This run uses the ASAP7 PDK with modified .lib files. The gates' delay, capacitance and power values were changed, so the results differ from those of the original ASAP7. The other PDK files (.lef, .gds, wire RC) are unchanged.

$ cat config.mk
export PLATFORM = asap7
export DESIGN_NAME = pc_return_stack
export DESIGN_NICKNAME = d
export VERILOG_FILES = /design/src/rtl/pc_return_stack.sv
export SDC_FILE = /design/constraint.sdc
export NUM_CORES = 1
export LEC_CHECK = 0
export BC_NLDM_LIB_FILES = /design/modified/asap7sc7p5t_AO_RVT_FF_nldm_211120.lib /design/modified/asap7sc7p5t_INVBUF_RVT_FF_nldm_220122.lib /design/modified/asap7sc7p5t_OA_RVT_FF_nldm_211120.lib /design/modified/asap7sc7p5t_SIMPLE_RVT_FF_nldm_211120.lib /design/modified/asap7sc7p5t_SEQ_RVT_FF_nldm_220123.lib
export BUFFER_PORTS_ARGS = -buffer_cell BUFx2_ASAP7_75t_R
export CAP_MARGIN = 20
export CORE_UTILIZATION = 57
export CORNER = BC
export CTS_BUF_LIST = BUFx2_ASAP7_75t_R BUFx4_ASAP7_75t_R BUFx8_ASAP7_75t_R
export CTS_CLUSTER_DIAMETER = 5
export DETAILED_ROUTE_END_ITERATION = 8
export PLACE_DENSITY_LB_ADDON = 0.08
export SLEW_MARGIN = 25
export SYNTH_ARGS = -nofsm -noshare
export SYNTH_HDL_FRONTEND = slang
export SYNTH_SLANG_ARGS = --single-unit
export TNS_END_PERCENT = 50
$ cat constraint.sdc
# times in ps, capacitances in fF
create_clock -name CLK -period 340 [get_ports CLK]
set_clock_uncertainty 5 [all_clocks]
set_input_delay 17 -clock CLK [delete_from_list [all_inputs] [get_ports CLK]]
set_output_delay 17 -clock CLK [all_outputs]
set_load 1 [all_outputs]
$ cat src/rtl/pc_return_stack.sv
// rtl/pc_return_stack.sv - Return-address stack with next-PC source mux
//
// Holds up to DEPTH 10-bit return addresses. PUSH stores PC_COUNT (CALL or
// interrupt entry), POP discards the top entry (RET or RETI). DIN selects the
// next PC: 0=IR_ADDR, 1=TOS, 2=VECTOR, 3=10'h000. DIN is combinational, so a
// RET with PC_MUX_SEL=1 hands the pre-pop top entry to the PC on the same edge
// that pops it.
//
// Ports:
//   CLK, RST         clock (rising edge), asynchronous active-high reset
//   PC_COUNT [9:0]   value written by a push
//   IR_ADDR  [9:0]   branch/call target
//   PC_MUX_SEL [1:0] DIN source select
//   PUSH, POP        stack operations; both together replace the top entry
//   CLR_ERR          clears OVF/UNF (a coincident new error still sets them)
//   DIN [9:0]        next-PC value
//   TOS [9:0]        top entry, 0 when empty
//   COUNT [6:0]      valid entries; FULL / EMPTY decode it
//   OVF, UNF         sticky push-while-full / pop-while-empty flags
//
// Build option: PC_STACK_WRAP_EN makes a push while full overwrite the oldest
// entry (circular buffer with a base pointer) instead of dropping the push.

module pc_return_stack #(
    parameter int         DEPTH  = 16,
    parameter logic [9:0] VECTOR = 10'h3FF
) (
    input  logic       CLK,
    input  logic       RST,
    input  logic [9:0] PC_COUNT,
    input  logic [9:0] IR_ADDR,
    input  logic [1:0] PC_MUX_SEL,
    input  logic       PUSH,
    input  logic       POP,
    input  logic       CLR_ERR,
    output logic [9:0] DIN,
    output logic [9:0] TOS,
    output logic [6:0] COUNT,
    output logic       FULL,
    output logic       EMPTY,
    output logic       OVF,
    output logic       UNF
);

    localparam int         AW      = $clog2(DEPTH);
    localparam logic [6:0] DEPTH_C = 7'(DEPTH);

    logic [9:0]    mem_q [DEPTH];
    logic [6:0]    count_q, count_d;
    logic          ovf_q, ovf_d;
    logic          unf_q, unf_d;
    logic          ovf_set, unf_set;
    logic          we;
    logic [AW-1:0] wr_idx;
    logic [AW-1:0] rd_idx;
    logic          empty, full;

`ifdef PC_STACK_WRAP_EN
    logic [AW-1:0] base_q, base_d;

    // Reduce base+offset modulo DEPTH; inputs never exceed 2*DEPTH-1.
    function automatic logic [AW-1:0] ring(input logic [7:0] raw);
        logic [7:0] r;
        r = (raw >= 8'(DEPTH)) ? raw - 8'(DEPTH) : raw;
        return AW'(r);
    endfunction

    assign rd_idx = ring(8'(base_q) + 8'(count_q) - 8'd1);
`else
    assign rd_idx = AW'(count_q - 7'd1);
`endif

    assign empty = (count_q == 7'd0);
    assign full  = (count_q == DEPTH_C);

    always_comb begin
        count_d = count_q;
        ovf_set = 1'b0;
        unf_set = 1'b0;
        we      = 1'b0;
        wr_idx  = rd_idx;
`ifdef PC_STACK_WRAP_EN
        base_d  = base_q;
`endif
        if (PUSH && POP && !empty) begin
            // Replace the top entry; depth is unchanged.
            we     = 1'b1;
            wr_idx = rd_idx;
        end else if (PUSH) begin
            // Also covers PUSH+POP on an empty stack, which acts as a push.
            if (!full) begin
                we      = 1'b1;
`ifdef PC_STACK_WRAP_EN
                wr_idx  = ring(8'(base_q) + 8'(count_q));
`else
                wr_idx  = AW'(count_q);
`endif
                count_d = count_q + 7'd1;
            end else begin
                ovf_set = 1'b1;
`ifdef PC_STACK_WRAP_EN
                // Oldest slot becomes the new top; base moves past it.
                we      = 1'b1;
                wr_idx  = base_q;
                base_d  = ring(8'(base_q) + 8'd1);
`endif
            end
        end else if (POP) begin
            if (!empty) begin
                count_d = count_q - 7'd1;
            end else begin
                unf_set = 1'b1;
            end
        end
        ovf_d = ovf_set | (ovf_q & ~CLR_ERR);
        unf_d = unf_set | (unf_q & ~CLR_ERR);
    end

    always_ff @(posedge CLK or posedge RST) begin
        if (RST) begin
            count_q <= 7'd0;
            ovf_q   <= 1'b0;
            unf_q   <= 1'b0;
            for (int i = 0; i < DEPTH; i++) begin
                mem_q[i] <= 10'h000;
            end
`ifdef PC_STACK_WRAP_EN
            base_q  <= '0;
`endif
        end else begin
            count_q <= count_d;
            ovf_q   <= ovf_d;
            unf_q   <= unf_d;
            if (we) begin
                mem_q[wr_idx] <= PC_COUNT;
            end
`ifdef PC_STACK_WRAP_EN
            base_q  <= base_d;
`endif
        end
    end

    assign TOS = empty ? 10'h000 : mem_q[rd_idx];

    always_comb begin
        case (PC_MUX_SEL)
            2'd0:    DIN = IR_ADDR;
            2'd1:    DIN = TOS;
            2'd2:    DIN = VECTOR;
            default: DIN = 10'h000;
        endcase
    end

    assign COUNT = count_q;
    assign FULL  = full;
    assign EMPTY = empty;
    assign OVF   = ovf_q;
    assign UNF   = unf_q;

endmodule

$ cat asap7_excerpts/config.mk
# From asap7/config.mk (excerpt)
# A value set with ?= is a default, which the design's own settings replace.
export DONT_USE_CELLS          = *x1p*_ASAP7* *xp*_ASAP7*
export DONT_USE_CELLS          += SDF* ICG*
export IO_PLACER_H             ?= M4
export IO_PLACER_V             ?= M5
export MIN_ROUTING_LAYER       ?= M2
export MIN_CLK_ROUTING_LAYER   ?= M4
export MAX_ROUTING_LAYER       ?= M7
$ cat asap7_excerpts/tech.lef
# From asap7/lef/asap7_tech_1x_201209.lef (excerpt)
LAYER M1
  TYPE ROUTING ;
  DIRECTION VERTICAL ;
  PITCH 0.036 ;
  WIDTH 0.018 ;
END M1
LAYER M2
  TYPE ROUTING ;
  DIRECTION HORIZONTAL ;
  WIDTH 0.018 ;
  PITCH 0.045 0.036 ;
END M2
LAYER M3
  TYPE ROUTING ;
  DIRECTION VERTICAL ;
  PITCH 0.036 ;
  WIDTH 0.018 ;
END M3
LAYER M4
  TYPE ROUTING ;
  DIRECTION HORIZONTAL ;
  PITCH 0.048 ;
  WIDTH 0.024 ;
END M4
LAYER M5
  TYPE ROUTING ;
  DIRECTION VERTICAL ;
  PITCH 0.048 ;
  WIDTH 0.024 ;
END M5
LAYER M6
  TYPE ROUTING ;
  DIRECTION HORIZONTAL ;
  PITCH 0.064 ;
  WIDTH 0.032 ;
END M6
LAYER M7
  TYPE ROUTING ;
  DIRECTION VERTICAL ;
  PITCH 0.064 ;
  WIDTH 0.032 ;
  TYPE ROUTING ;
  DIRECTION VERTICAL ;
END M7
# From asap7/lef/asap7sc7p5t_28_R_1x_220121a.lef (excerpt)
SITE asap7sc7p5t
  CLASS CORE ;
  SIZE 0.054 BY 0.270 ;
END asap7sc7p5t
$ cat asap7_excerpts/setRC.tcl
# From asap7/setRC.tcl (excerpt)
# Resistance in kohm and capacitance in fF, per um of wire. Final timing uses extracted values instead.
set_layer_rc -layer M2 -resistance 4.62311E-02 -capacitance 1.84542E-01
set_layer_rc -layer M3 -resistance 3.63251E-02 -capacitance 1.53955E-01
set_layer_rc -layer M4 -resistance 2.03083E-02 -capacitance 1.89434E-01
set_layer_rc -layer M5 -resistance 1.93005E-02 -capacitance 1.71593E-01
set_layer_rc -layer M6 -resistance 1.18619E-02 -capacitance 1.76146E-01
set_layer_rc -layer M7 -resistance 1.25311E-02 -capacitance 1.47030E-01
set_wire_rc -signal -resistance 3.23151E-02 -capacitance 1.73323E-01
set_wire_rc -clock -resistance 5.13971E-02 -capacitance 1.44549E-01
$ cat asap7_excerpts/modified/cells.lib
/* Modified .lib (not the original ASAP7 values) */
/* An excerpt, not the whole library; the values are the modified ones that the flow read. Cells:
   for some kinds of gate, the type with the most total area after synthesis of the first run. Some
   cells of the worst setup path after layout of the first run are included. Delay tables are given
   for some arcs of that path, cut to the rows and columns near its slews and loads. Where several
   tables fit an arc's edges, the slowest sets its delay; tables that set no delay on this path are
   left out. The other tables are samples, cut to their first index points. Units and nominal
   conditions, the same in each file, are given once. Everything else is left out. */
/* /design/modified/asap7sc7p5t_AO_RVT_FF_nldm_211120.lib (modified) */
library (asap7sc7p5t_AO_RVT_FF_nldm_211120) {
  delay_model : table_lookup;
  capacitive_load_unit (1,ff);
  leakage_power_unit : "1pW";
  time_unit : "1ps";
  voltage_unit : "1V";
  nom_voltage : 0.77;
  lu_table_template (delay_template_7x7_x1) {
    variable_1 : input_net_transition;
    variable_2 : total_output_net_capacitance;
  }
  power_lut_template (power_template_7x7_x1) {
    variable_1 : input_transition_time;
    variable_2 : total_output_net_capacitance;
  }
  cell (AO21x1_ASAP7_75t_R) {
    area : 0.08748;
    leakage_power () {
      value : 50.8494;
    }
    pin (Y) {
      direction : output;
      function : "(A1 * A2) + (B)";
      internal_power () {
        related_pin : "B";
        when : "(!A1 * !A2)";
        rise_power (power_template_7x7_x1) {
          index_1 ("5, 10");
          index_2 ("0.72, 1.44");
          values ( \
            "0.107124, 0.112164", \
            "0.101981, 0.106127" \
          );
        }
      }
    }
    pin (A1) {
      direction : input;
      capacitance : 0.78741;
    }
    pin (A2) {
      direction : input;
      capacitance : 0.8054;
    }
    pin (B) {
      direction : input;
      capacitance : 0.805768;
    }
  }
  cell (AOI22x1_ASAP7_75t_R) {
    area : 0.1458;
    pin (Y) {
      direction : output;
      function : "(!A1 * !B1) + (!A1 * !B2) + (!A2 * !B1) + (!A2 * !B2)";
      timing () {
        related_pin : "B1";
        timing_sense : negative_unate;
        timing_type : combinational;
        when : "(!A1 * !A2 * B2)";
        cell_fall (delay_template_7x7_x1) {
          index_1 ("40, 80, 160");
          index_2 ("0.72, 1.44");
          values ( \
            "9.58206, 11.1821", \
            "11.7407, 13.9104", \
            "14.3364, 17.0432" \
          );
        }
      }
    }
    pin (A1) {
      direction : input;
      capacitance : 1.52262;
    }
    pin (A2) {
      direction : input;
      capacitance : 1.6954;
    }
    pin (B1) {
      direction : input;
      capacitance : 1.40105;
    }
    pin (B2) {
      direction : input;
      capacitance : 1.58567;
    }
  }
}
/* /design/modified/asap7sc7p5t_INVBUF_RVT_FF_nldm_220122.lib (modified) */
library (asap7sc7p5t_INVBUF_RVT_FF_nldm_211120) {
  lu_table_template (delay_template_7x7_x1) {
    variable_1 : input_net_transition;
    variable_2 : total_output_net_capacitance;
  }
  cell (BUFx2_ASAP7_75t_R) {
    area : 0.0729;
    leakage_power () {
      value : 49.5778;
    }
    pin (Y) {
      direction : output;
      function : "A";
      timing () {
        related_pin : "A";
        timing_sense : positive_unate;
        timing_type : combinational;
        cell_rise (delay_template_7x7_x1) {
          index_1 ("5, 10");
          index_2 ("1.44, 2.88");
          values ( \
            "11.5497, 13.6312", \
            "12.9375, 15.0137" \
          );
        }
      }
    }
    pin (A) {
      direction : input;
      capacitance : 0.542419;
    }
  }
  cell (INVx1_ASAP7_75t_R) {
    area : 0.04374;
    leakage_power () {
      value : 15.3296;
    }
    pin (Y) {
      direction : output;
      function : "!A";
      timing () {
        related_pin : "A";
        timing_sense : negative_unate;
        timing_type : combinational;
        cell_rise (delay_template_7x7_x1) {
          index_1 ("5, 10");
          index_2 ("0.72, 1.44, 2.88");
          values ( \
            "4.32437, 5.96865, 9.18842", \
            "5.55498, 7.36882, 10.5741" \
          );
        }
      }
    }
    pin (A) {
      direction : input;
      capacitance : 0.827296;
    }
  }
}
/* /design/modified/asap7sc7p5t_OA_RVT_FF_nldm_211120.lib (modified) */
library (asap7sc7p5t_OA_RVT_FF_nldm_211120) {
  lu_table_template (delay_template_7x7_x1) {
    variable_1 : input_net_transition;
    variable_2 : total_output_net_capacitance;
  }
  power_lut_template (power_template_7x7_x1) {
    variable_1 : input_transition_time;
    variable_2 : total_output_net_capacitance;
  }
  cell (OA211x2_ASAP7_75t_R) {
    area : 0.11664;
    pin (Y) {
      direction : output;
      function : "(A1 * B * C) + (A2 * B * C)";
      timing () {
        related_pin : "C";
        timing_sense : positive_unate;
        timing_type : combinational;
        when : "(A1 * A2 * B)";
        cell_fall (delay_template_7x7_x1) {
          index_1 ("20, 40");
          index_2 ("1.44, 2.88, 5.76");
          values ( \
            "23.0049, 25.1092, 28.4299", \
            "28.1131, 30.2188, 33.53" \
          );
        }
      }
    }
    pin (A1) {
      direction : input;
      capacitance : 0.692692;
    }
    pin (A2) {
      direction : input;
      capacitance : 0.730136;
    }
    pin (B) {
      direction : input;
      capacitance : 0.559382;
    }
    pin (C) {
      direction : input;
      capacitance : 0.572494;
    }
  }
  cell (OA21x2_ASAP7_75t_R) {
    area : 0.10206;
    leakage_power () {
      value : 93.5305;
    }
    pin (Y) {
      direction : output;
      function : "(A1 * B) + (A2 * B)";
      internal_power () {
        related_pin : "B";
        when : "(!A1 * A2)";
        rise_power (power_template_7x7_x1) {
          index_1 ("5, 10");
          index_2 ("1.44, 2.88, 5.76");
          values ( \
            "0.271953, 0.284538, 0.298563", \
            "0.264563, 0.276313, 0.291083" \
          );
        }
      }
    }
    pin (A1) {
      direction : input;
      capacitance : 0.791497;
    }
    pin (A2) {
      direction : input;
      capacitance : 0.830067;
    }
    pin (B) {
      direction : input;
      capacitance : 0.814491;
    }
  }
}
/* /design/modified/asap7sc7p5t_SIMPLE_RVT_FF_nldm_211120.lib (modified) */
library (asap7sc7p5t_SIMPLE_RVT_FF_nldm_250407) {
  lu_table_template (delay_template_7x7) {
    variable_1 : input_net_transition;
    variable_2 : total_output_net_capacitance;
  }
  cell (AND2x2_ASAP7_75t_R) {
    area : 0.08748;
    cell_leakage_power : 42.9531;
    leakage_power () {
      value : 42.9531;
    }
    pin (Y) {
      direction : output;
      function : "(A * B)";
      timing () {
        related_pin : "A";
        timing_sense : positive_unate;
        timing_type : combinational;
        cell_rise (delay_template_7x7) {
          index_1 ("5, 10, 20");
          index_2 ("1.44, 2.88");
          values ( \
            "8.64928, 10.1303", \
            "9.2266, 10.7062", \
            "10.2569, 11.7444" \
          );
        }
      }
    }
    pin (A) {
      direction : input;
      capacitance : 0.639046;
    }
    pin (B) {
      direction : input;
      capacitance : 0.652022;
    }
  }
  cell (NAND2x1_ASAP7_75t_R) {
    area : 0.08748;
    cell_leakage_power : 48.9253;
    leakage_power () {
      value : 48.9253;
    }
    pin (Y) {
      direction : output;
      function : "(!A) + (!B)";
      timing () {
        related_pin : "A";
        timing_sense : negative_unate;
        timing_type : combinational;
        cell_rise (delay_template_7x7) {
          index_1 ("5, 10");
          index_2 ("0.72, 1.44, 2.88");
          values ( \
            "6.2815, 7.90333, 11.0559", \
            "7.60912, 9.24064, 12.4147" \
          );
        }
      }
    }
    pin (A) {
      direction : input;
      capacitance : 1.53215;
    }
    pin (B) {
      direction : input;
      capacitance : 1.53438;
    }
  }
  cell (NOR2x1_ASAP7_75t_R) {
    area : 0.08748;
    cell_leakage_power : 23.3952;
    leakage_power () {
      value : 23.3952;
    }
    pin (Y) {
      direction : output;
      function : "(!A * !B)";
      timing () {
        related_pin : "B";
        timing_sense : negative_unate;
        timing_type : combinational;
        cell_rise (delay_template_7x7) {
          index_1 ("20, 40, 80");
          index_2 ("23.04, 46.08");
          values ( \
            "55.865, 104.121", \
            "61.119, 109.413", \
            "71.8433, 120.046" \
          );
        }
      }
    }
    pin (A) {
      direction : input;
      capacitance : 1.45985;
    }
    pin (B) {
      direction : input;
      capacitance : 1.47961;
    }
  }
  cell (OR3x1_ASAP7_75t_R) {
    area : 0.08748;
    cell_leakage_power : 72.0786;
    leakage_power () {
      value : 72.0786;
    }
    pin (Y) {
      direction : output;
      function : "(A) + (B) + (C)";
      timing () {
        related_pin : "A";
        timing_sense : positive_unate;
        timing_type : combinational;
        cell_rise (delay_template_7x7) {
          index_1 ("5, 10, 20");
          index_2 ("0.72, 1.44");
          values ( \
            "5.99132, 7.23966", \
            "6.83532, 8.08524", \
            "7.98816, 9.25608" \
          );
        }
      }
    }
    pin (A) {
      direction : input;
      capacitance : 0.640621;
    }
    pin (B) {
      direction : input;
      capacitance : 0.600923;
    }
    pin (C) {
      direction : input;
      capacitance : 0.633343;
    }
  }
  cell (TIEHIx1_ASAP7_75t_R) {
    area : 0.04374;
    cell_leakage_power : 0.441071;
    leakage_power () {
      value : 0.441071;
    }
    pin (H) {
      direction : output;
      function : "1";
    }
  }
  cell (XNOR2x2_ASAP7_75t_R) {
    area : 0.16038;
    cell_leakage_power : 137.385;
    leakage_power () {
      value : 137.385;
    }
    pin (Y) {
      direction : output;
      function : "(A * B) + (!A * !B)";
      timing () {
        related_pin : "A";
        timing_sense : non_unate;
        timing_type : combinational;
        cell_rise (delay_template_7x7) {
          index_1 ("5, 10, 20");
          index_2 ("1.44, 2.88, 5.76");
          values ( \
            "18.2471, 20.2424, 23.8247", \
            "19.2638, 21.2639, 24.8426", \
            "21.0434, 23.0409, 26.6288" \
          );
        }
      }
    }
    pin (A) {
      direction : input;
      capacitance : 1.48267;
    }
    pin (B) {
      direction : input;
      capacitance : 1.38965;
    }
  }
}
/* /design/modified/asap7sc7p5t_SEQ_RVT_FF_nldm_220123.lib (modified) */
library (asap7sc7p5t_SEQ_RVT_FF_nldm_220123) {
  lu_table_template (delay_template_7x7) {
    variable_1 : input_net_transition;
    variable_2 : total_output_net_capacitance;
  }
  power_lut_template (passive_power_template_7x1) {
    variable_1 : input_transition_time;
  }
  cell (DFFASRHQNx1_ASAP7_75t_R) {
    area : 0.37908;
    leakage_power () {
      value : 173.511;
    }
    pin (QN) {
      direction : output;
      function : "IQN";
      timing () {
        related_pin : "CLK";
        timing_sense : non_unate;
        timing_type : rising_edge;
        cell_fall (delay_template_7x7) {
          index_1 ("5, 10, 20");
          index_2 ("11.52, 23.04");
          values ( \
            "39.5591, 54.8121", \
            "40.4031, 55.643", \
            "41.9444, 57.1813" \
          );
        }
      }
    }
    pin (CLK) {
      direction : input;
      capacitance : 0.558499;
      internal_power () {
        when : "(!D * !RESETN * !SETN * !QN)";
        rise_power (passive_power_template_7x1) {
          index_1 ("5, 10");
          values ( \
            "0.48837, 0.481304" \
          );
        }
      }
    }
    pin (D) {
      direction : input;
      capacitance : 0.692006;
    }
    pin (RESETN) {
      direction : input;
      capacitance : 0.891229;
    }
    pin (SETN) {
      direction : input;
      capacitance : 1.29255;
    }
    ff (IQN,IQNN) {
      clear : "!SETN";
      clocked_on : "CLK";
      next_state : "!D";
      preset : "!RESETN";
    }
  }
}
Results with the modified .lib:
The excerpt's cells in the synthesized netlist of the first run --
Cells by type:
- DFFASRHQNx1 | number 169, area of all instances 64.065 sq um
- OA21x2 | number 178, area of all instances 18.167 sq um
- AO21x1 | number 145, area of all instances 12.685 sq um
- OR3x1 | number 118, area of all instances 10.323 sq um
- INVx1 | number 173, area of all instances 7.567 sq um
- BUFx2 | number 56, area of all instances 4.082 sq um
- AND2x2 | number 38, area of all instances 3.324 sq um
- AOI22x1 | number 14, area of all instances 2.041 sq um
- XNOR2x2 | number 10, area of all instances 1.604 sq um
- OA211x2 | number 11, area of all instances 1.283 sq um
- NAND2x1 | number 12, area of all instances 1.050 sq um
- NOR2x1 | number 12, area of all instances 1.050 sq um
- TIEHIx1 | number 1, area of all instances 0.044 sq um
- types not in the excerpt (25) | number 138, area of all instances 17.744 sq um
- total | number 1075, area of all instances 145.027 sq um

Slew, load and delay along the final worst setup path of the first run --
Loads are pin plus wire capacitance. Wire resistance can move a delay away from a plain table lookup.
Launch: path type reg2out, clock arrival at the launching flip-flop 53.3 ps
Arcs:
- DFFASRHQNx1 | timing arc CLK to QN, edge in and out rise to fall, wire delay to the input 0.0 ps, input slew 14.4 ps, load 16.45 fF, arc delay 46.3 ps
- BUFx6f | timing arc A to Y, edge in and out fall to fall, wire delay to the input 2.3 ps, input slew 54.0 ps, load 48.10 fF, arc delay 27.3 ps
- NOR2x1 | timing arc B to Y, edge in and out fall to rise, wire delay to the input 17.0 ps, input slew 69.9 ps, load 28.12 fF, arc delay 77.0 ps
- AOI22x1 | timing arc B1 to Y, edge in and out rise to fall, wire delay to the input 6.0 ps, input slew 147.7 ps, load 0.71 fF, arc delay 13.9 ps
- OA211x2 | timing arc C to Y, edge in and out fall to fall, wire delay to the input 0.1 ps, input slew 23.0 ps, load 0.93 fF, arc delay 23.0 ps
- AO21x1 | timing arc A2 to Y, edge in and out fall to fall, wire delay to the input 0.1 ps, input slew 8.1 ps, load 2.52 fF, arc delay 15.5 ps
- OAI21x1 | timing arc A2 to Y, edge in and out fall to rise, wire delay to the input 0.5 ps, input slew 14.1 ps, load 1.78 fF, arc delay 8.9 ps
- AO21x1 | timing arc A2 to Y, edge in and out rise to rise, wire delay to the input 0.2 ps, input slew 16.1 ps, load 0.59 fF, arc delay 11.9 ps
- BUFx2 | timing arc A to Y, edge in and out rise to rise, wire delay to the input 0.0 ps, input slew 5.8 ps, load 1.31 fF, arc delay 11.5 ps
At the end point: data arrival time 314.9 ps, required time 318.0 ps, path slack 3.1 ps

Results with the modified .lib:
==> results of run 1 <==
[worst max-delay path, stage by stage (launching register included)]
cell	delay, ps
DFFASRHQNx1	46
BUFx6f	27
NOR2x1	77
AOI22x1	14
OA211x2	23
AO21x1	15
OAI21x1	9
AO21x1	12
BUFx2	12
[how the worst max path moves through the flow]
stage / startpoint / to / slack [ps] / cells past startpoint
floorplan: RST / COUNT[0]$_DFFE_PP0P_ / 6 / 1
global placement: COUNT[1]$_DFFE_PP0P_ / mem_q[157]$_DFFE_PP0P_ / 78 / 8
detailed placement: COUNT[1]$_DFFE_PP0P_ / DIN[6] / 75 / 8
CTS: COUNT[1]$_DFFE_PP0P_ / DIN[6] / 19 / 8
global route: COUNT[1]$_DFFE_PP0P_ / DIN[6] / 0.5 / 8
finish: COUNT[1]$_DFFE_PP0P_ / DIN[6] / 3 / 8
[state kept, by name, summed over array words and instances, names as in the netlist]
register and flops:
mem_q 160, COUNT 7, OVF 1, UNF 1
[synthesized netlist by cell type (all sizes together) (14+ instances only)]
cell	n	area, sq um
DFFASRHQN	169	64.06
BUF	83	7.786
NAND2	18	1.925
OA22	16	2.333
AND4	14	1.429
AO21	149	13.09
AOI22	14	2.041
OR3	118	10.32
INV	175	7.698
NOR2	18	1.925
OA21	178	18.17
AND2	39	3.470
[cell type report]
class	count	area, sq um
clock inverter	13	1.283
fill	1341	88.37
tap	116	3.383
multi-input combinational	647	65.44
inverter	175	7.727
clock buffer	18	3.076
tie	169	7.392
sequential	169	64.06
timing repair buffer	98	7.888
[placed cells by master, fill, tap and decap left out, drive strengths merged]
cell type / Yosys / layout
AO31: 1 / 1
BUF: 83 / 116
NOR2: 18 / 18
OR4: 2 / 2
OR3: 118 / 118
OA222: 4 / 4
DFFASRHQN: 169 / 169
XOR2: 3 / 3
AOI21: 8 / 8
OA22: 16 / 16
TIEHI: 1 / 169
AO221: 4 / 4
AO32: 8 / 8
AND4: 14 / 14
AO21: 149 / 149
XNOR2: 11 / 11
NAND2: 18 / 18
AND2: 39 / 39
AOI211: 6 / 6
NAND3: 1 / 1
AOI22: 14 / 14
OAI21: 10 / 10
INV: 175 / 188
OA21: 178 / 178
OA211: 11 / 11
OR2: 3 / 3
AND3: 11 / 11
[through the flow]
stage                 util  total power (W)  instances
global route        0.6446         0.006410       1405
CTS                 0.6443         0.006244       1404
global placement    0.6193         0.005574       1351
detailed placement  0.6206         0.005592       1352
finish              0.6446         0.006288       1405
floorplan                -         0.005249       1243
[power by group through the flow]
| stage | clock network, W | registers [W] | logic, W |
|---|---|---|---|
| after floorplan | 0 | 0.00223 | 0.00302 |
| after global placement | 0 | 0.00231 | 0.00326 |
| after detailed placement | 0 | 0.00231 | 0.00328 |
| after CTS | 0.000665 | 0.00229 | 0.00329 |
| after global routing | 0.000688 | 0.00231 | 0.00342 |
| final | 0.000666 | 0.00229 | 0.00333 |
[logic make-up after synthesis]
kind of cell | Yosys count | synth area share
and+or+nand+nor | 224 | 0.1425
xor gates and xnor gates | 14 | 0.01558
buffers and inverters | 258 | 0.1068
AOI/OAI and AO/OA | 409 | 0.2932
DFF | 169 | 0.4417
other | 1 | 0.0003016
[routing by layer]
layer | share of wire | up-vias | GRT usage
M6 | 0 | 0 | 0
M4 | 0.16 | 87 | 0.03809
M3 | 0.50 | 1050 | 0.2846
M2 | 0.33 | 6201 | 0.3456
M5 | 0.019 | 0 | 0.02558
M1 | - | 3864 | -
M7 | 0 | - | 0
==> flow_metrics.tcl, run 1 <==
set metrics [dict create \
    syn_inst 1075 \
    p_sw_w 0.002378 \
    cts_setup_buffers 0 \
    hold_viol 0 \
    synth.avg_cell_area_sq_um 0.1349 \
    slew_violations 0 \
    finalSetupViolations 0 \
    vias_per_cell 7.973 \
    dpl_cell_area_sq_um 154.3 \
    grtUsageTotal 0.1414 \
    setup_ws_ps 3.122 \
    post_cts_resized 0 \
    r2r-end "mem_q[151]$_DFFE_PP0P_" \
    drive_above_1_share 0.3204 \
    hp-start "PC_COUNT[3]" \
    clk_path_buf_depth 2 \
    fp.dieH_um 17.95 \
    cp_max_fo 47 \
    power_frac_seq 0.364 \
    fin_crit_ps 336.9 \
    wl_m4_um 602 \
    grt_pass1_vias 9342 \
    synth_ff_type "DFFASRHQNx1" \
    synth.distinct_cells 38 \
    cts_hold_buf 21 \
    m2Wirelength_um 1243 \
    cts-root-buf "BUFx4" \
    insertion_delay_ps 54 \
    grt_setup_unrepaired "false" \
    max_freq_mhz 2968 \
    place_congestion 0.6138 \
    r2r_setup_slack_ps 59 \
    design_area_sq_um 160.2 \
    outcome "complete, no violations" \
    h-tree-depth 4 \
    hpwl_um 2509 \
    ys_warn_count 1 \
    synthesis.area_sq_um 145.0 \
    p_int_w 0.003909 \
    detail_route.iter0.violations 404 \
    holdWs_ps 2.219 \
    min_to "mem_q[133]$_DFFE_PP0P_" \
    ys_seq_area_frac 0.4417 \
    final_nets 1304 \
    cts_buffers 17 \
    critPathRequiredTime_ps 318 \
    wl_per_cell_um 2.710 \
    row_count 58 \
    power_switching_share 0.3783 \
    tightestPinTransition_ps 147.8 \
    grt_max_degree 48 \
    post-place-ws_ps 75.17 \
    power_frac_clock 0.106 \
    globalRouteOverflowTotal 0 \
    ys_seq_elements 169 \
    power_frac_comb 0.530 \
    period_share 0.9908 \
    start_kind "flip-flop" \
    numClockSinks 169 \
    end_kind "primary output" \
    wl_m3_um 1890 \
    cts_tree "built" \
    async_flop_share 1.000 \
    ir_drop_v 0.01383 \
    drcViolationCount 0 \
    max_slew_margin 0.5382 \
    core_sq_um 248.6 \
    die_w_um 17.95 \
    routed_wirelength_um 3807 \
    ant_nets 0 \
    setup_tns_ps 0 \
    crit_type "reg -> out" \
    antenna_cells 0 \
    drv_cap 0 \
    crit_arrival_ps 315 \
    hp-class "in -> reg" \
    start_util 0.5833 \
    whs_path_depth 3 \
    clkSlewWorstSetupHoldPaths_ps 17 \
    dieArea_sq_um 322.2 \
    dr.pass1.iters 4 \
    power.density_mw_per_mm2 39240 \
    io_buffers 57 \
    vias 11202 \
    grt_pass1_wl_um 5588 \
    leakagePower_nw 56.15 \
    r2r_start "COUNT[1]$_DFFE_PP0P_" \
    pin_count 58 \
    r2r_cells 8 \
    syn2layout_area_growth_pct 10.50 \
]
(Power assumes the default switching activity.)
==> inputs of run 2 (changes only) <==
ABC_AREA = 1   (was not set)
GPL_ROUTABILITY_DRIVEN = 0   (was not set)
Results with the modified .lib:
==> flow_metrics.tcl, run 2 <==
set metrics [dict create \
    dpl_cell_area_sq_um 165.5 \
    drcViolationCount 0 \
    die_w_um 18.67 \
    end_kind "primary output" \
    worst-path-buf-inv 4 \
    drive_above_1_share 0.2887 \
    vias_per_cell 7.670 \
    period_share 0.9274 \
    setup_tns_ps 0 \
    synthTopCellsByCount "DFFASRHQNx1, OAI21x1, AND2x2" \
    max_stage_delay_ps 47 \
    ys_warn_count 1 \
    whs_path_depth 4 \
    cp_cell_sequence "BUFx3, INVx1, BUFx6f, AO22x1, NOR2x1, OAI21x1, AOI21x1, OAI21x1, OAI21x1, BUFx2" \
    final_cell_mix "DFFASRHQNx1, TIEHIx1, OAI21x1" \
    cts_buffers 17 \
    max_slew_margin 0.5803 \
    core_sq_um 273.9 \
    grt_setup_unrepaired "false" \
    ys_seq_area_frac 0.4046 \
    syn2layout_area_growth_pct 8.398 \
    critPathRequiredTime_ps 318 \
    synthesis.area_sq_um 158.3 \
    synth_ff_type "DFFASRHQNx1" \
    h-tree-depth 4 \
    synth_area_leaders "DFFASRHQNx1, OAI21x1, AOI21x1" \
    start_util 0.5780 \
    dr.pass1.iters 6 \
    fin_crit_ps 315.3 \
    r2r_start "COUNT[0]$_DFFE_PP0P_" \
    dieArea_sq_um 348.4 \
    detail_route.iter0.violations 297 \
    ir_drop_v 0.01979 \
    slew_violations 0 \
    power.density_mw_per_mm2 37930 \
    start_kind "flip-flop" \
    clk_path_buf_depth 2 \
    wl_per_cell_um 2.414 \
    crit_arrival_ps 293 \
    insertion_delay_ps 53 \
    regMostFlops "mem_q" \
    io_buffers 57 \
    drv_cap 0 \
    setup_ws_ps 24.69 \
    outcome "complete, no violations" \
    hold_viol 0 \
    vias 11006 \
    post-place-ws_ps 70.25 \
    row_count 61 \
    r2r_cells 9 \
    cp_max_fo 34 \
    synth.avg_cell_area_sq_um 0.1420 \
    antenna_cells 0 \
    ys_seq_elements 169 \
    finalSetupViolations 0 \
    synth.most_common_cell "DFFASRHQNx1" \
    max_freq_mhz 3171 \
    r2r_setup_slack_ps 51 \
    fin_cells 1435 \
    min_to "mem_q[96]$_DFFE_PP0P_" \
    grtUsageTotal 0.1226 \
    synth.distinct_cells 33 \
    async_flop_share 1.000 \
    hpwl_um 2344 \
    leakagePower_nw 64.51 \
    r2r-end "mem_q[28]$_DFFE_PP0P_" \
    fp.dieH_um 18.67 \
    tightestPinTransition_ps 134.3 \
    grt_pass1_wl_um 5354 \
    final_nets 1327 \
    pin_count 58 \
    slowest_stage "DFFASRHQNx1" \
    crit_type "reg -> out" \
    holdWs_ps 4.663 \
    globalRouteOverflowTotal 0 \
    synth_top_area_share 0.4046 \
    synth_top_area_cell "DFFASRHQNx1" \
    largest_reg_flops 160 \
    design_area_sq_um 171.6 \
    hp-start "PC_COUNT[6]" \
    grt_max_degree 54 \
    syn_inst 1115 \
    numClockSinks 169 \
    cts-root-buf "BUFx4" \
    clkSlewWorstSetupHoldPaths_ps 14 \
    routed_wirelength_um 3464 \
    grt_pass1_vias 9430 \
    ant_nets 0 \
    fillers 1484 \
    cts_tree "built" \
    hp-class "in -> reg" \
    cpLargestDelayFamily "buffers and inverters" \
    dp.cells 1382 \
    cpMostUsedCell "OAI21x1" \
]
## run 2: cell types whose count changed after synthesis, sizes merged, moves of 15 or more
cell	change
OA21	-164
INV	-129
OAI21	+126
AO21	-118
OR2	+95
AOI21	+90
AND3	+86
AND2	+64
OR3	-32
BUF	+26
OAI22	+21
NOR2	+19
AO22	+15
## run 2: repair_timing
item	4_1_cts	5_1_grt
resized for setup	0	0
hold buffers	20	1
endpoints found under the hold margin	202	2
setup buffers	0	0
## run 2: power by group
group | switching [W] | leakage, nW | internal [W] | total [W]
registers | 0.000464 | 18.5 | 0.00190 | 0.00236
logic | 0.00210 | 44.0 | 0.00139 | 0.00349
clock network | 0.000324 | 2.01 | 0.000334 | 0.000657
## run 2: stage by stage
stage / utilization / total power [W]
3_5_place_dp: 0.6042 / 0.005858
6_report: 0.6266 / 0.006510
3_3_place_gp: 0.6042 / 0.005834
5_1_grt: 0.6266 / 0.006683
2_1_floorplan: - / 0.005663
4_1_cts: 0.6263 / 0.006502
## run 2: routing by layer
metal  track usage  wire length, um  share of wire
M4         0.03171              390           0.11
M7               0                0              0
M3          0.2283             1628           0.47
M6               0                0              0
M2          0.3286             1401           0.40
M5         0.01756               43          0.012
## run 2: worst max path at each step
stage	startpoint	to	cells after the start
5_1_grt	COUNT[0]$_DFFE_PP0P_	DIN[9]	10
4_1_cts	COUNT[0]$_DFFE_PP0P_	DIN[9]	10
2_1_floorplan	RST	COUNT[0]$_DFFE_PP0P_	1
3_3_place_gp	COUNT[0]$_DFFE_PP0P_	mem_q[28]$_DFFE_PP0P_	9
3_5_place_dp	COUNT[0]$_DFFE_PP0P_	mem_q[28]$_DFFE_PP0P_	9
6_report	COUNT[0]$_DFFE_PP0P_	DIN[8]	10
## run 2: final cells by class
class / count / area, sq um / area share
tie: 169 / 7.392 / 0.04307
clock buffer: 20 / 3.353 / 0.01954
inverter: 46 / 2.158 / 0.01257
timing repair buffer: 107 / 9.098 / 0.05301
tap: 122 / 3.558 / 0.02073
multi-input combinational: 790 / 80.76 / 0.4705
clock inverter: 12 / 1.254 / 0.007305
sequential: 169 / 64.06 / 0.3733
## run 2: cells by family (layout without fill, tap and decap cells)
kind of cell / Yosys count / in the layout / synth area share
XOR/XNOR: 6 / 6 / 0.006077
buffers and inverters: 155 / 185 / 0.08508
other: 1 / 169 / 0.0002762
AO/OA/AOI/OAI: 344 / 344 / 0.2570
flip-flops: 169 / 169 / 0.4046
AND/OR/NAND/NOR: 440 / 440 / 0.2470
## run 2: tightest hold or removal path, cell delays in order
cell and delay [ps]:
BUFx2 9, BUFx2 23, AND3x1 10, OR2x2 9
==> inputs of run 3 (changes only) <==
CORE_UTILIZATION = 37   (was 57)
Results with the modified .lib:
==> flow_metrics.tcl, run 3 (synthesized netlist as in run 2, its figures left out) <==
set metrics [dict create \
    start_util 0.3741 \
    grtUsageTotal 0.1010 \
    post-place-ws_ps 67.04 \
    wl_per_cell_um 2.804 \
    grt_pass1_wl_um 6177 \
    largest_reg_flops 160 \
    antenna_cells 0 \
    drcViolationCount 0 \
    routed_wirelength_um 4181 \
    crit_type "reg -> out" \
    fin_cells 1491 \
    clkSlewWorstSetupHoldPaths_ps 14 \
    period_share 0.9244 \
    final_core_utilization 0.4119 \
    slew_violations 0 \
    final_nets 1353 \
    core_sq_um 423.3 \
    clk_path_buf_depth 2 \
    r2r-end "mem_q[35]$_DFFE_PP0P_" \
    pin_count 58 \
    hp-start "PC_COUNT[6]" \
    crit_arrival_ps 292 \
    setup_ws_ps 25.70 \
    hp-class "in -> reg" \
    cts_buffers 17 \
    setup_tns_ps 0 \
    fp.dieH_um 22.69 \
    whs_path_depth 5 \
    ir_drop_v 0.01150 \
    dp.cells 1415 \
    hold_viol 0 \
    cp_max_fo 19 \
    grt_pass1_vias 9870 \
    detail_route.iter0.violations 123 \
    cts-root-buf "BUFx4" \
    start_kind "flip-flop" \
    final_cell_mix "DFFASRHQNx1, TIEHIx1, OAI21x1" \
    seq_area_sq_um 64.06 \
    finalSetupViolations 0 \
    vias 11281 \
    ant_nets 0 \
    outcome "complete, no violations" \
    grt_setup_unrepaired "false" \
    drive_above_1_share 0.3025 \
    io_buffers 57 \
    die_w_um 22.69 \
    dr.pass1.iters 4 \
    cpMostUsedCell "OAI21x1" \
    cp_cell_sequence "BUFx3, AO21x1, AND2x4, INVx2, OAI21x1, OAI21x1, NOR2x1, OAI21x1, OAI21x1, BUFx2" \
    wl_m3_um 2043 \
    min_to "mem_q[26]$_DFFE_PP0P_" \
    dieArea_sq_um 514.7 \
    syn2layout_area_growth_pct 10.12 \
    r2r_start "COUNT[0]$_DFFE_PP0P_" \
    tightestPinTransition_ps 152.8 \
    fin_crit_ps 314.3 \
    critPathRequiredTime_ps 318 \
    drv_cap 0 \
    row_count 76 \
    globalRouteOverflowTotal 0 \
    cts_tree "built" \
    wl_m4_um 291 \
    multi_input_area_sq_um 80.76 \
    fillers 2185 \
    max_slew_margin 0.5225 \
    slowest_stage "INVx2" \
    max_freq_mhz 3182 \
    h-tree-depth 4 \
    r2r_cells 9 \
    leakagePower_nw 65.30 \
    numClockSinks 169 \
    hpwl_um 2682 \
    r2r_setup_slack_ps 52 \
    power.density_mw_per_mm2 37870 \
    regMostFlops "mem_q" \
    grt_max_degree 44 \
    m2Wirelength_um 1757 \
    insertion_delay_ps 61 \
    vias_per_cell 7.566 \
    max_stage_delay_ps 43 \
    end_kind "primary output" \
]
==> run 3: where the power goes <==
part	internal (W)	switching (W)	total (W)
registers	0.00190	0.000456	0.00236
logic	0.00141	0.00218	0.00359
clock network	0.000313	0.000340	0.000653
==> run 3: critical path: cells and delay by family (launching register included) <==
kind,cells,cell delay (ps)
compound gates,5,69
flops,1,41
buf+inv,3,86
simple gates,2,28
==> run 3: cell type report <==
type	count	share of cell area
multi-input combinational	790	0.4632
clock inverter	14	0.006606
sequential	169	0.3674
tie	169	0.04239
timing repair buffer	133	0.06497
clock buffer	18	0.01764
tap	152	0.02542
inverter	46	0.01238
==> run 3: stage by stage <==
stage | hold slack (ps) | area, sq um | power (W)
final | 7.076 | 174.4 | 0.006604
after floorplan | 18.19 | 165.7 | 0.005663
after global routing | 0.4278 | 174.4 | 0.006816
after CTS | 1.072 | 174.3 | 0.006633
after detailed placement | 22.76 | 166.9 | 0.005975
after global placement | 22.76 | 166.6 | 0.005964
==> run 3: routing by layer <==
layer	GRT usage	share of wire
M6	0	0
M3	0.1971	0.49
M4	0.03075	0.070
M7	0	0
M5	0.02562	0.021
M2	0.2417	0.42
==> run 3: how the worst max path moves through the flow <==
stage                                        to            startpoint
final                                    DIN[9]  COUNT[0]$_DFFE_PP0P_
after global routing                     DIN[9]  COUNT[0]$_DFFE_PP0P_
after CTS                                DIN[9]  COUNT[0]$_DFFE_PP0P_
after detailed placement  mem_q[35]$_DFFE_PP0P_  COUNT[0]$_DFFE_PP0P_
after global placement    mem_q[23]$_DFFE_PP0P_  COUNT[0]$_DFFE_PP0P_
after floorplan            COUNT[0]$_DFFE_PP0P_                   RST
==> run 3: timing repair <==
action,CTS,global route
gates resized for setup,0,0
endpoints found under the setup margin,0,0
hold buffers,43,1
setup buffers,0,0
endpoints found under the hold margin,188,1
